File: src/rtl/litera_stream_cipher_pkg.sv
// Shared definitions for the rolling-key stream cipher: direction codes,
// controller states and the per-byte transform.
package litera_pkg;

  localparam logic MODE_ENC = 1'b0;
  localparam logic MODE_DEC = 1'b1;

  typedef enum logic {
    IDLE,
    BUSY
  } state_t;

  // One byte through the additive cipher; wrap-around is implied by the 8-bit result.
  function automatic logic [7:0] lane_xform(input logic [7:0] data,
                                            input logic [7:0] key,
                                            input logic       mode);
    return (mode == MODE_DEC) ? (data - key) : (data + key);
  endfunction

endpackage

File: src/rtl/litera_stream_cipher_if.sv
// Input and output stream of the cipher: valid/ready, data, last, and the
// per-message direction that travels with the input beat.
interface litera_stream_cipher_if #(
  parameter int LANES = 1
);

  logic               mode_i;
  logic               in_valid;
  logic               in_ready;
  logic [8*LANES-1:0] in_data;
  logic               in_last;
  logic               out_valid;
  logic               out_ready;
  logic [8*LANES-1:0] out_data;
  logic               out_last;

  // Source of input beats and sink of output beats.
  modport master (
    output mode_i, in_valid, in_data, in_last, out_ready,
    input  in_ready, out_valid, out_data, out_last
  );

  // The cipher itself.
  modport slave (
    input  mode_i, in_valid, in_data, in_last, out_ready,
    output in_ready, out_valid, out_data, out_last
  );

endinterface

File: src/rtl/litera_stream_cipher_key_table.sv
// Rolling key storage: one write port, LANES read ports starting at base and
// wrapping modulo KEY_LEN (KEY_LEN is a power of two, so truncation wraps).
module litera_key_table #(
  parameter  int LANES   = 1,
  parameter  int KEY_LEN = 4,
  localparam int KW      = $clog2(KEY_LEN)
) (
  input  logic                  clk,
  input  logic                  rst,
  input  logic                  wr_en,
  input  logic [KW-1:0]         wr_addr,
  input  logic [7:0]            wr_data,
  input  logic [KW-1:0]         base,
  output logic [LANES-1:0][7:0] rd_key
);

  logic [7:0] mem [KEY_LEN];

  // Key storage; clears on reset so the cipher starts as the identity.
  // NOTE: this memory is reset on purpose -- an all-zero key after reset is part of the behaviour, not a simulation convenience.
  always_ff @(posedge clk) begin
    if (rst) begin
      for (int i = 0; i < KEY_LEN; i++) mem[i] <= 8'h00;
    end else if (wr_en) begin
      mem[wr_addr] <= wr_data;
    end
  end

  // Lane j reads key[(base + j) mod KEY_LEN].
  always_comb begin
    for (int j = 0; j < LANES; j++) begin
      rd_key[j] = mem[KW'(32'(base) + 32'(j))];
    end
  end

endmodule

File: src/rtl/litera_stream_cipher.sv
// Streaming rolling-key additive cipher. One registered output stage gives a
// one-cycle latency at full throughput; direction is fixed per message.
module litera_stream_cipher
  import litera_pkg::*;
#(
  parameter  int LANES   = 1,
  parameter  int KEY_LEN = 4,
  localparam int KW      = $clog2(KEY_LEN)
) (
  input  logic                   clk,
  input  logic                   rst,
  litera_stream_cipher_if.slave  s,
  input  logic                   key_wr_en,
  input  logic [KW-1:0]          key_wr_addr,
  input  logic [7:0]             key_wr_data,
  output logic                   busy,
  output logic                   key_err
);

  state_t               state;
  state_t               state_next;
  logic [KW-1:0]        kidx;
  logic                 mode_q;
  logic                 eff_mode;
  logic                 in_fire;
  logic                 key_ok;
  logic [LANES-1:0][7:0] rd_key;
  logic [8*LANES-1:0]   xform;
  logic                 out_valid_q;
  logic [8*LANES-1:0]   out_data_q;
  logic                 out_last_q;

  assign s.in_ready  = !out_valid_q || s.out_ready;
  assign in_fire     = s.in_valid && s.in_ready;
  assign s.out_valid = out_valid_q;
  assign s.out_data  = out_data_q;
  assign s.out_last  = out_last_q;
  assign busy        = (state == BUSY);

  // The first beat of a message uses mode_i directly; later beats use the latched copy.
  assign eff_mode = (state == IDLE) ? s.mode_i : mode_q;

  // Key writes may not race a message: only in IDLE with no beat being accepted.
  assign key_ok = (state == IDLE) && !in_fire;

  litera_key_table #(
    .LANES   (LANES),
    .KEY_LEN (KEY_LEN)
  ) u_key_table (
    .clk     (clk),
    .rst     (rst),
    .wr_en   (key_wr_en && key_ok),
    .wr_addr (key_wr_addr),
    .wr_data (key_wr_data),
    .base    (kidx),
    .rd_key  (rd_key)
  );

  // Per-lane transform of the incoming beat.
  // NOTE: every always_comb output gets a default first so no path can leave it unassigned and infer a latch.
  always_comb begin
    xform = '0;
    for (int j = 0; j < LANES; j++) begin
      xform[8*j +: 8] = lane_xform(s.in_data[8*j +: 8], rd_key[j], eff_mode);
    end
  end

  // Message framing: BUSY between the first and the last beat.
  always_comb begin
    state_next = state;
    case (state)
      IDLE:    if (in_fire && !s.in_last) state_next = BUSY;
      BUSY:    if (in_fire &&  s.in_last) state_next = IDLE;
      default: state_next = IDLE;
    endcase
  end

  // State, key index, latched mode and key-error pulse.
  // NOTE: sequential state uses non-blocking assignments so every register samples pre-edge values.
  always_ff @(posedge clk) begin
    if (rst) begin
      state   <= IDLE;
      kidx    <= '0;
      mode_q  <= MODE_ENC;
      key_err <= 1'b0;
    end else begin
      state   <= state_next;
      key_err <= key_wr_en && !key_ok;
      if (in_fire) begin
        kidx <= s.in_last ? '0 : KW'(32'(kidx) + 32'(LANES));
        if (state == IDLE) mode_q <= s.mode_i;
      end
    end
  end

  // Registered output stage; holds its beat while the sink stalls.
  always_ff @(posedge clk) begin
    if (rst) begin
      out_valid_q <= 1'b0;
      out_data_q  <= '0;
      out_last_q  <= 1'b0;
    end else if (in_fire) begin
      out_valid_q <= 1'b1;
      out_data_q  <= xform;
      out_last_q  <= s.in_last;
    end else if (s.out_ready) begin
      out_valid_q <= 1'b0;
    end
  end

endmodule

File: src/flat_wrapper.sv
// flat-port wrapper written by rule: the top's interface ports become plain ports
module litera_stream_cipher_flat import litera_pkg::*;
#(
  parameter  int LANES   = 1,
  parameter  int KEY_LEN = 4,
  localparam int KW      = $clog2(KEY_LEN)
)
  (clk, rst, key_wr_en, key_wr_addr, key_wr_data, busy, key_err, s_mode_i, s_in_valid, s_in_data, s_in_last, s_out_ready, s_in_ready, s_out_valid, s_out_data, s_out_last);
  litera_stream_cipher_if #(.LANES(LANES)) s_i ();
  input  logic clk;
  input  logic rst;
  input  logic key_wr_en;
  input  logic [KW-1:0] key_wr_addr;
  input  logic [7:0] key_wr_data;
  output logic busy;
  output logic key_err;
  input wire logic [$bits(s_i.mode_i)-1:0] s_mode_i;
  input wire logic [$bits(s_i.in_valid)-1:0] s_in_valid;
  input wire logic [$bits(s_i.in_data)-1:0] s_in_data;
  input wire logic [$bits(s_i.in_last)-1:0] s_in_last;
  input wire logic [$bits(s_i.out_ready)-1:0] s_out_ready;
  output wire logic [$bits(s_i.in_ready)-1:0] s_in_ready;
  output wire logic [$bits(s_i.out_valid)-1:0] s_out_valid;
  output wire logic [$bits(s_i.out_data)-1:0] s_out_data;
  output wire logic [$bits(s_i.out_last)-1:0] s_out_last;
  assign s_i.mode_i = s_mode_i;
  assign s_i.in_valid = s_in_valid;
  assign s_i.in_data = s_in_data;
  assign s_i.in_last = s_in_last;
  assign s_i.out_ready = s_out_ready;
  assign s_in_ready = s_i.in_ready;
  assign s_out_valid = s_i.out_valid;
  assign s_out_data = s_i.out_data;
  assign s_out_last = s_i.out_last;
  litera_stream_cipher #(.LANES(LANES), .KEY_LEN(KEY_LEN)) u_core (.clk(clk), .rst(rst), .s(s_i), .key_wr_en(key_wr_en), .key_wr_addr(key_wr_addr), .key_wr_data(key_wr_data), .busy(busy), .key_err(key_err));
endmodule
File: config.mk
export PLATFORM = ihp-sg13g2
export DESIGN_NAME = litera_stream_cipher_flat
export DESIGN_NICKNAME = d
export VERILOG_FILES = /design/src/rtl/litera_stream_cipher_pkg.sv /design/src/rtl/litera_stream_cipher_if.sv /design/src/rtl/litera_stream_cipher_key_table.sv /design/src/rtl/litera_stream_cipher.sv /design/src/flat_wrapper.sv
export SDC_FILE = /design/constraint.sdc
export NUM_CORES = 1
export LEC_CHECK = 0
export ABC_AREA = 1
export BUFFER_PORTS_ARGS = -buffer_cell sg13g2_buf_2
export CORE_MARGIN = 20
export CORE_UTILIZATION = 57
export CTS_CLUSTER_SIZE = 5
export DETAILED_ROUTE_END_ITERATION = 8
export PLACE_DENSITY = 0.8
export SLEW_MARGIN = 30
export SYNTH_ARGS = -nofsm -noshare
export SYNTH_HDL_FRONTEND = slang
export SYNTH_SLANG_ARGS = --single-unit
File: constraint.sdc
create_clock -name clk -period 2.1 [get_ports clk]
set_input_delay 0.315 -clock clk [delete_from_list [all_inputs] [get_ports clk]]
set_output_delay 0.315 -clock clk [all_outputs]
set_load 0.01 [all_outputs]
* Word-level counts from Yosys, hierarchy flattened *
Memories as Yosys holds them, arrays and structs flattened. A register that Yosys moved wholly into a read port is not among the register bits.
Cells that the tools add are included.

word-level totals
  RAM bits = 32
  memories = 1
  register bits = 15
  output and inout port bits = 13
  input bits = 25

memory list
  memory                  words  bits a word  rd ports  clocked after memory_dff  wr ports  RTL line                              RTL
  u_core.u_key_table.mem  4      8            1         1                         4         litera_stream_cipher_key_table.sv:17  logic [7:0] mem [KEY_LEN];

operators by class
  bitwise operators = 1
  reductions and logical operators = 13
  $add $sub $neg = 3
  multiplexer cells = 18

operator list
  cell                   count
  $mux W8                2
  $mux W1                11
  $add A8 B8 Y8          1
  $mux W2                4
  $reduce_or A8 Y1       1
  $sub A8 B8 Y8          1
  $logic_and A1 B1 Y1    6
  $logic_not A1 Y1       4
  $add A2 B1 Y2 const B  1
  $pmux W1 S2            1
  $reduce_bool A2 Y1     1
  $logic_or A1 B1 Y1     1
  $not A1 Y1             1

* Depth between registers and ports, before layout *
Gate-level depths: netlist of run 1.

  depth in word-level cells = 11
  mapped depth = 23
  mapped depth without buffers = 21

* By module *
From an unflattened synthesis of run 1, not the netlist that was laid out.

unflattened totals
  cell total of the unflattened synthesis = 317
  area, all modules = 4924.0 sq um

modules (own cells, without submodules)
  module                instances  sequential area each (sq um)  cells an instance  area each (sq um)
  litera_key_table      1          1567.6                        195                3138.6
  litera_stream_cipher  1          734.8                         122                1785.4

* Worst setup path after synthesis of run 1 *
No wires, ideal clock.

  path kind = register to register
  start point = register with a tool-made name
  end point = register u_core.out_data_q[7] (netlist: u_core.s.out_data[7])
  arrival time = 1580 ps
  cell stages (with the launch flop) = 20
  slack = 402 ps
  setup time = 118 ps
  path buffers = 2
  cell sequence = dfrbpq_1 > buf_16 > inv_8 > buf_16 > nand2_2 > nand3_1 > nand2_2 > nand2_2 > nand2b_2 > o21ai_1 > o21ai_1 > nor2b_1 > nor2_1 > xor2_1 > xor2_1 > nand2_2 > nand2_2 > nand2_2 > nor2b_2 > nor2b_2

RTL lines
  what                  RTL line                     RTL
  end signal, assigned  litera_stream_cipher.sv:104  out_data_q <= xform;
  end, declared         litera_stream_cipher.sv:30   logic [8*LANES-1:0] out_data_q;

==> impl_metrics.tcl, run 1 <==
set metrics [dict create \
    internal_power_mw 1.58 \
    drt_wl_total_mm 8.37 \
    p_total_mw 1.96 \
    h-tree-depth 3 \
    gp_congestion 0.489 \
    drtIter0Drc 111 \
    post_drt_wl_per_cell_um 20.6 \
    fp.dieW_um 131 \
    dp.final_hpwl_mm 6.53 \
    grt_pass1_vias 2174 \
    antenna_found_initial 0 \
    layout_setup_ws_ns 0.177 \
    cp_max_fo 7 \
    grt_max_degree 9 \
    hold_viol_final 0 \
    critPathTopFamily "simple AND/OR/NAND/NOR gates" \
    grt_overflow 0 \
    ir_drop_mv 2.04 \
    netlist.area_leader.share_pct 50.7 \
    cts_root_buf "buf_4" \
    slew_headroom_pct 81.7 \
    switching_share_pct 19.2 \
    drv_fanout 0 \
    endpoint "u_core.s.out_data[7]" \
    drive_above_1_share_pct 15.5 \
    period_share_pct 91.6 \
    drc_errors 0 \
    ys_seq_elements 49 \
    yosys-top-cells-area "dfrbpq_1, o21ai_1, nand2_1" \
    arrival_ns 2.05 \
    clkSlewWorstSetupHoldPaths_ns 0.05 \
    slowest_stage "dfrbpq_1" \
    synth-seq-area-share_pct 50.7 \
    period_minus_slack_ns 1.92 \
    finalSetupViolCount 0 \
    cts_setup_buffers 0 \
    worstSetupPathType "reg -> reg" \
    antenna_cells 0 \
    grtUsageTotal_pct 6.99 \
    dr.pass1.iters 4 \
    finalMaxSlewViolations 0 \
    hold_buffers 0 \
    vias 2166 \
    final_nets 427 \
    vias_per_cell 5.32 \
    fin_tns_setup_ns 0 \
    cp-end-kind "flip-flop" \
    r2r_end "u_core.s.out_data[7]" \
    post-place-ws_ns 0.149 \
    syn2layout_area_growth_pct 16.6 \
    syn_inst 304 \
    ant_nets 0 \
    leakage_nw 172 \
    synth_top_area_cell "dfrbpq_1" \
    cts_tree "done" \
    cp.depth 17 \
    max_freq_ghz 0.520 \
    avgSynthCellArea_um2 15.6 \
    crit_buf_inv 1 \
    min-delay-path-class "in -> reg" \
    p_sw_mw 0.376 \
    die_y_um 131 \
    cpMostUsedCell "nand2_2" \
    worstPathCellList "buf_1, nand2_1, nand3_1, nand2_2, nand2_2, nand2b_2, o21ai_1, o21ai_1, nor2b_1, nor2_1, xor2_1, xor2_1, nand2_2, nand2_2, nand2_2, nor2b_2, nor2b_2" \
    taps 0 \
    mappedNetlistArea_mm2 0.00473 \
    worst_r2r_path_depth 17 \
    skew_ns 0.00682 \
    rows 23 \
    ys_types 26 \
    rsz0062_at_grt "false" \
    critPathMaxStageDelay_ns 0.27 \
    power_density_mw_per_mm2 355 \
    clockBufferDepth 2 \
    power.share.clock_pct 19.5 \
    combPwrFrac_pct 12.6 \
    portBuffers 37 \
    start_util_pct 60.0 \
    io_pins 38 \
    pwr-share-seq_pct 67.9 \
    ctsResizeCount 0 \
    grt_pass1_wl_mm 13.4 \
    r2r_setup_slack_ns 0.18 \
    whs_ns 0.253 \
    cts_buffers 9 \
    cts.sinks 49 \
    yosysWarnings 1 \
    startpoint_type "flip-flop" \
    die-area_mm2 0.0172 \
    clk_latency_ns 0.23 \
    core-area_mm2 0.00789 \
    outcome "finished clean" \
    maxCapViolations 0 \
    tightestPinTransition_ns 0.458 \
    cp.required_ns 2.22 \
]
## worst min-delay path by stage
stage / start / end / slack (ns) / cells after the start
2_1_floorplan: u_core.u_key_table.mem[0][2] / u_core.u_key_table.mem[0][2] / 0.27 / 2
3_3_place_gp: u_core.u_key_table.mem[0][4] / u_core.u_key_table.mem[0][4] / 0.28 / 2
3_5_place_dp: u_core.u_key_table.mem[0][0] / u_core.u_key_table.mem[0][0] / 0.28 / 2
4_1_cts: key_wr_data[4] / u_core.u_key_table.mem[3][4] / 0.24 / 3
5_1_grt: key_wr_data[4] / u_core.u_key_table.mem[3][4] / 0.23 / 3
6_report: key_wr_data[4] / u_core.u_key_table.mem[3][4] / 0.25 / 3
## sequential cells by signal, indices dropped and copies added (netlist names), named ones only
name and cells:
u_core.busy 1, u_core.key_err 1, u_core.kidx 2, u_core.mode_q 1
u_core.s.out_data 8, u_core.s.out_last 1, u_core.s.out_valid 1, u_core.u_key_table.mem 32
## logic make-up after synthesis
group           count (synthesis)  synth area share [%]
compound gates                 80                  15.7
xor+xnor                       17                  5.22
buf+inv                        43                  7.48
flops                          49                  50.7
mux                             3                  1.15
other cells                     1                 0.153
simple gates                  111                  19.6
## cells in the final DEF, fill, tap and decap left out, types with 4 or more instances in the layout
cell / count
nand2_1: 58
nand2b_1: 4
buf_2: 39
a21o_1: 4
tiehi: 49
nor2_1: 9
buf_4: 9
nand3_1: 19
xor2_1: 5
a21oi_1: 26
nand2_2: 10
o21ai_1: 50
inv_1: 37
xnor2_1: 12
buf_1: 12
dfrbpq_1: 49
## cell usage after synthesis (all sizes together)
library cell / count
dfrbpq: 49
nand2b: 5
xor2: 5
nor2b: 5
and3: 1
tiehi: 1
and2: 1
nor3: 3
buf: 12
a21o: 4
nand2: 68
xnor2: 12
a21oi: 26
mux2: 3
o21ai: 50
inv: 31
nand3: 19
nor2: 9
## power by group through the flow
stage / Sequential, mW / Combinational [mW] / Clock [mW]
2_1_floorplan: 1.35 / 0.185 / 0
3_3_place_gp: 1.35 / 0.238 / 0
3_5_place_dp: 1.35 / 0.244 / 0
4_1_cts: 1.33 / 0.245 / 0.392
5_1_grt: 1.33 / 0.274 / 0.426
6_report: 1.33 / 0.246 / 0.382
## per-stage QoR
step	std cells	area, µm²	utilization (%)
after floorplan	352	5080	-
after global routing	407	5520	69.9
after detailed placement	391	5350	67.8
after global placement	391	5350	67.8
after CTS	407	5520	69.9
final	407	5520	69.9
## cell type report
class / count / area (µm²)
tie: 49 / 356
inverter: 31 / 181
sequential: 49 / 2400
clock inverter: 7 / 38.1
clock buffer: 9 / 131
multi-input combinational: 211 / 1970
fill: 395 / 2370
timing repair buffer: 51 / 441
## layer usage
metal,GRT usage (%),up-vias,routed length [µm]
Metal1,-,1182,-
Metal2,18.7,952,4830
Metal3,10.3,32,3390
Metal4,0,0,154
Metal5,0,-,0
## tightest hold or removal path, stage by stage
cell and delay [ns]:
buf_2 0.06, nand3_1 0.04, o21ai_1 0.04
No activity file was read; power rests on OpenSTA's default activity.
==> run 2, diff against run 1 <==
--- a/config.mk
+++ b/config.mk
@@ -11,7 +11,7 @@
 export CORE_UTILIZATION = 57
 export CTS_CLUSTER_SIZE = 5
 export DETAILED_ROUTE_END_ITERATION = 8
-export PLACE_DENSITY = 0.8
+export PLACE_DENSITY = 0.81
 export SLEW_MARGIN = 30
 export SYNTH_ARGS = -nofsm -noshare
 export SYNTH_HDL_FRONTEND = slang
==> impl_metrics.tcl, run 2 (synthesized netlist as in run 1, its figures left out) <==
set metrics [dict create \
    fin_tns_setup_ns 0 \
    io_pins 38 \
    vias 2152 \
    min-delay-path-class "in -> reg" \
    cts.sinks 49 \
    layout_commonest_cell "nand2_1" \
    max_freq_ghz 0.522 \
    rows 23 \
    drc_errors 0 \
    arrival_ns 2.03 \
    post-place-ws_ns 0.141 \
    route.metal4.wl_um 279 \
    ctsResizeCount 0 \
    period_minus_slack_ns 1.91 \
    taps 0 \
    ant_nets 0 \
    post_drt_wl_per_cell_um 20.1 \
    vias_per_cell 5.31 \
    core-area_mm2 0.00789 \
    cts_root_buf "buf_4" \
    die_y_um 131 \
    grt_overflow 0 \
    leakage_nw 172 \
    tightestPinTransition_ns 0.445 \
    finalSetupViolCount 0 \
    cp.required_ns 2.21 \
    fp.dieW_um 131 \
    wl_metal3_mm 3.37 \
    hold_buffers 0 \
    drv_fanout 0 \
    portBuffers 37 \
    period_share_pct 91.2 \
    maxCapViolations 0 \
    startpoint_type "flip-flop" \
    antenna_cells 0 \
    cp-end-kind "flip-flop" \
    clockBufferDepth 2 \
    dp.final_hpwl_mm 6.48 \
    skew_ns 0.00463 \
    grt_pass1_wl_mm 12.9 \
    drtIter0Drc 86 \
    h-tree-depth 3 \
    drive_above_1_share_pct 15.6 \
    fillCellCount 395 \
    cts_tree "done" \
    dr.pass1.iters 4 \
    grt_pass1_vias 2122 \
    final_nets 425 \
    grt_max_degree 9 \
    die-area_mm2 0.0172 \
    wl_metal2_mm 4.51 \
    regMostFlops "u_core.u_key_table.mem" \
    clkSlewWorstSetupHoldPaths_ns 0.05 \
    drt_wl_total_mm 8.16 \
    antenna_found_initial 0 \
    rsz0062_at_grt "false" \
    start_util_pct 60.0 \
    outcome "finished clean" \
    power_density_mw_per_mm2 355 \
    finalMaxSlewViolations 0 \
    layout_setup_ws_ns 0.185 \
    grtUsageTotal_pct 6.73 \
    worstSetupPathType "reg -> reg" \
    gp_congestion 0.476 \
    cts_buffers 9 \
    clk_latency_ns 0.23 \
    final_cell_mix "nand2_1, o21ai_1, tiehi" \
    syn2layout_area_growth_pct 16.3 \
    ir_drop_mv 4.48 \
    hold_viol_final 0 \
    slew_headroom_pct 82.3 \
    cts_setup_buffers 0 \
    largest_reg_flops 32 \
    cp_max_fo 7 \
]
run 2: cell types whose count changed in the layout (fill, tap and decap cells not counted), sizes merged:
cell,delta
buf,-2
run 2: area by class of cell:
class	count	area, µm²	share of cell area, %
Tie cell	49	356	6.46
Sequential cell	49	2400	43.7
Multi-Input combinational cell	211	1970	35.8
Clock buffer	9	131	2.37
Clock inverter	7	38.1	0.693
Inverter	31	181	3.30
Timing Repair Buffer	49	425	7.72
run 2: through the flow:
| step | hold WS [ns] | cell area [µm²] | util (%) | instances | total power [mW] |
|---|---|---|---|---|---|
| after CTS | 0.247 | 5500 | 69.7 | 405 | 1.96 |
| after floorplan | 0.268 | 5080 | - | 352 | 1.53 |
| after detailed placement | 0.281 | 5330 | 67.6 | 389 | 1.59 |
| after global placement | 0.278 | 5330 | 67.6 | 389 | 1.58 |
| final | 0.254 | 5500 | 69.7 | 405 | 1.95 |
| after global routing | 0.236 | 5500 | 69.7 | 405 | 2.02 |
run 2: critical path, cell delays in order, from the launching register on:
cell,delay [ns]
dfrbpq_1,0.24
inv_1,0.15
nand3_1,0.14
nand2_2,0.09
nand2_2,0.05
nand2b_2,0.12
o21ai_1,0.16
o21ai_1,0.12
nor2b_1,0.10
nor2_1,0.06
xor2_1,0.11
xor2_1,0.18
nand2_2,0.09
nand2_2,0.04
nand2_2,0.04
nor2b_2,0.08
nor2b_2,0.04
run 2: final timing paths:
kind | from | endpoint | slack (ns) | cells after the start
worst min register to register | u_core.u_key_table.mem[2][4] | u_core.u_key_table.mem[2][4] | 0.29 | 2
worst max-delay path | flip-flop | u_core.s.out_data[7] | 0.19 | 16
worst min-delay path | key_wr_data[3] | u_core.u_key_table.mem[3][3] | 0.25 | 3
worst max register to register | flip-flop | u_core.s.out_data[7] | 0.19 | 16
run 2: metal layers:
layer | share of wire, % | global-route usage, % | vias to the layer above
Metal1 | - | - | 1175
Metal2 | 55 | 18.1 | 927
Metal3 | 41 | 9.86 | 50
Metal4 | 3.4 | 0 | 0
Metal5 | 0 | 0 | -
run 2: power breakdown:
group,switching [mW],internal (mW)
Combinational,0.142,0.0998
Clock,0.212,0.168
Sequential,0.0180,1.31
Total,0.372,1.58
==> run 3, diff against run 2 <==
--- a/config.mk
+++ b/config.mk
@@ -8,11 +8,12 @@
 export ABC_AREA = 1
 export BUFFER_PORTS_ARGS = -buffer_cell sg13g2_buf_2
 export CORE_MARGIN = 20
-export CORE_UTILIZATION = 57
+export CORE_UTILIZATION = 58
 export CTS_CLUSTER_SIZE = 5
 export DETAILED_ROUTE_END_ITERATION = 8
-export PLACE_DENSITY = 0.81
+export PLACE_DENSITY = 0.82
 export SLEW_MARGIN = 30
 export SYNTH_ARGS = -nofsm -noshare
 export SYNTH_HDL_FRONTEND = slang
+export SYNTH_HIERARCHICAL = 1
 export SYNTH_SLANG_ARGS = --single-unit
==> impl_metrics.tcl, run 3 <==
set metrics [dict create \
    outcome "finished clean" \
    period_minus_slack_ns 1.92 \
    drive_above_1_share_pct 31.0 \
    worstPathCellList "buf_1, a21oi_1, a22oi_1, inv_4, nand2_2, nand2_2, xor2_1, xor2_1, nand2_1, nand2_2, nand2_2, nand2_2, nand2_2, nand2_2, nand2_1, nand2_2, nand2_2, nand2_1, nand2_2, nand2_2, a21oi_2" \
    internal_power_mw 1.51 \
    layout_setup_ws_ns 0.181 \
    leakage_nw 170 \
    p_total_mw 1.87 \
    synthXorXnorAreaFrac_pct 5.60 \
    yosys-top-cells-area "dfrbpq_1, nand2_2, nand2_1" \
    portBuffers 37 \
    yosys-mux-area-fraction_pct 0 \
    h-tree-depth 3 \
    yosysWarnings 5 \
    layout_commonest_cell "nand2_2" \
    vias 2147 \
    clockBufferDepth 2 \
    min-delay-path-class "in -> reg" \
    rows 23 \
    synth_comb_area_leader "simple AND/OR/NAND/NOR gates" \
    ys_seq_elements 47 \
    yosys.cell_count.top_type "nand2_2" \
    arrival_ns 2.04 \
    clk_latency_ns 0.23 \
    antenna_cells 0 \
    cp.required_ns 2.22 \
    die_y_um 132 \
    slew_headroom_pct 86.4 \
    grt_max_degree 9 \
    yosys.area_share.simple_pct 30.1 \
    cpMostUsedCell "nand2_2" \
    min_from "key_wr_en" \
    period_share_pct 91.4 \
    ir_drop_mv 3.15 \
    drv_fanout 0 \
    power_density_mw_per_mm2 327 \
    critPathLaunch "u_core/kidx[1]" \
    combPwrFrac_pct 13.2 \
    core-area_mm2 0.00797 \
    drtIter0Drc 93 \
    taps 0 \
    mappedNetlistArea_mm2 0.00492 \
    p_sw_mw 0.352 \
    power.share.clock_pct 18.7 \
    vias_per_cell 5.20 \
    die-area_mm2 0.0175 \
    clkSlewWorstSetupHoldPaths_ns 0.05 \
    gp_congestion 0.491 \
    grt_pass1_wl_mm 13.3 \
    skew_ns 0.00497 \
    yosys-top-cells-count "nand2_2, nand2_1, dfrbpq_1" \
    final_cell_mix "nand2_2, nand2_1, dfrbpq_1, tiehi, buf_2" \
    cts.sinks 47 \
    synth_top_area_cell "dfrbpq_1" \
    cts_root_buf "buf_4" \
    dr.pass1.iters 4 \
    rsz0062_at_grt "false" \
    syn_inst 317 \
    switching_share_pct 18.9 \
    pwr-share-seq_pct 68.2 \
    max_freq_ghz 0.521 \
    cp_max_fo 6 \
    cts_tree "done" \
    antenna_found_initial 0 \
    hold_viol_final 0 \
    grt_overflow 0 \
    rr_startpoint "u_core/kidx[1]" \
    fp.dieW_um 132 \
    finalMaxSlewViolations 0 \
    finalSetupViolCount 0 \
    startpoint_type "flip-flop" \
    ys.flop_type "dfrbpq_1" \
    dp.final_hpwl_mm 6.77 \
    cp-end-kind "flip-flop" \
    cts_buffers 9 \
    largest_reg_flops 32 \
    start_util_pct 61.8 \
    final_nets 439 \
    regMostFlops "u_core/u_key_table/mem" \
    grtUsageTotal_pct 6.74 \
    tightestPinTransition_ns 0.342 \
    post-place-ws_ns 0.196 \
    io_pins 38 \
    grt_pass1_vias 2267 \
    ant_nets 0 \
    fin_util_pct 71.6 \
    worstSetupPathType "reg -> reg" \
    synth-seq-area-share_pct 46.8 \
    drt_wl_total_mm 8.22 \
    critPathMaxStageDelay_ns 0.23 \
    ys_types 27 \
    drc_errors 0 \
    netlist.area_leader.share_pct 46.8 \
    avgSynthCellArea_um2 15.5 \
    slowest_stage "dfrbpq_1" \
    post_drt_wl_per_cell_um 19.9 \
    syn2layout_area_growth_pct 15.9 \
    synth_compound_area_share_pct 10.5 \
    maxCapViolations 0 \
    fin_tns_setup_ns 0 \
]
run 3: kinds of logic (layout without fill, tap and decap cells):
group | count (synthesis) | after routing
simple gates | 160 | 160
compound gates | 54 | 54
flops | 47 | 47
buf+inv | 35 | 86
xor+xnor | 19 | 19
other cells | 2 | 47
run 3: area by class of cell:
type                       instances  area, µm²
tie                               47        341
clock inverter                     1       5.44
fill                             394       2260
inverter                          23        192
sequential                        47       2300
multi-input combinational        233       2280
clock buffer                       9        131
timing repair buffer              53        459
run 3: repair_timing:
item | 4_1_cts | 5_1_grt
gates resized for setup | 0 | 1
hold buffers | 0 | 0
endpoints found under the setup margin | 0 | 1
setup buffers | 0 | 1
run 3: critical path: cells and delay by family, from the launching register on:
family / cells / cell delay (ns)
AO/OA/AOI/OAI: 3 / 0.32
XOR/XNOR: 2 / 0.30
flip-flops: 1 / 0.23
buffers and inverters: 2 / 0.21
AND/OR/NAND/NOR: 14 / 0.77
run 3: worst paths after layout:
path              slack [ns]  cells after the start                           end
setup / recovery        0.18                     21          u_core/s.out_data[7]
hold / removal          0.25                      3                u_core/key_err
setup reg to reg        0.18                     21          u_core/s.out_data[7]
hold reg to reg         0.29                      2  u_core/u_key_table/mem[3][4]
run 3: per-layer routing:
metal / GRT usage [%] / vias to the layer above / wire, µm
Metal5: 0 / - / 0
Metal4: 0.188 / 0 / 195
Metal3: 10.4 / 38 / 3500
Metal2: 17.3 / 894 / 4520
Metal1: - / 1215 / -
run 3: stage by stage:
step,instances,cell area [µm²],hold WS (ns)
final,413,5710,0.248
after global routing,413,5710,0.237
after CTS,412,5700,0.241
after detailed placement,402,5560,0.282
after global placement,402,5560,0.278
after floorplan,362,5250,0.266
run 3: power by group through the flow:
stage | sequential, mW | combinational, mW | clock (mW)
3_5_place_dp | 1.29 | 0.244 | 0
6_report | 1.27 | 0.246 | 0.348
4_1_cts | 1.27 | 0.245 | 0.363
3_3_place_gp | 1.29 | 0.237 | 0
5_1_grt | 1.27 | 0.273 | 0.393
2_1_floorplan | 1.29 | 0.171 | 0
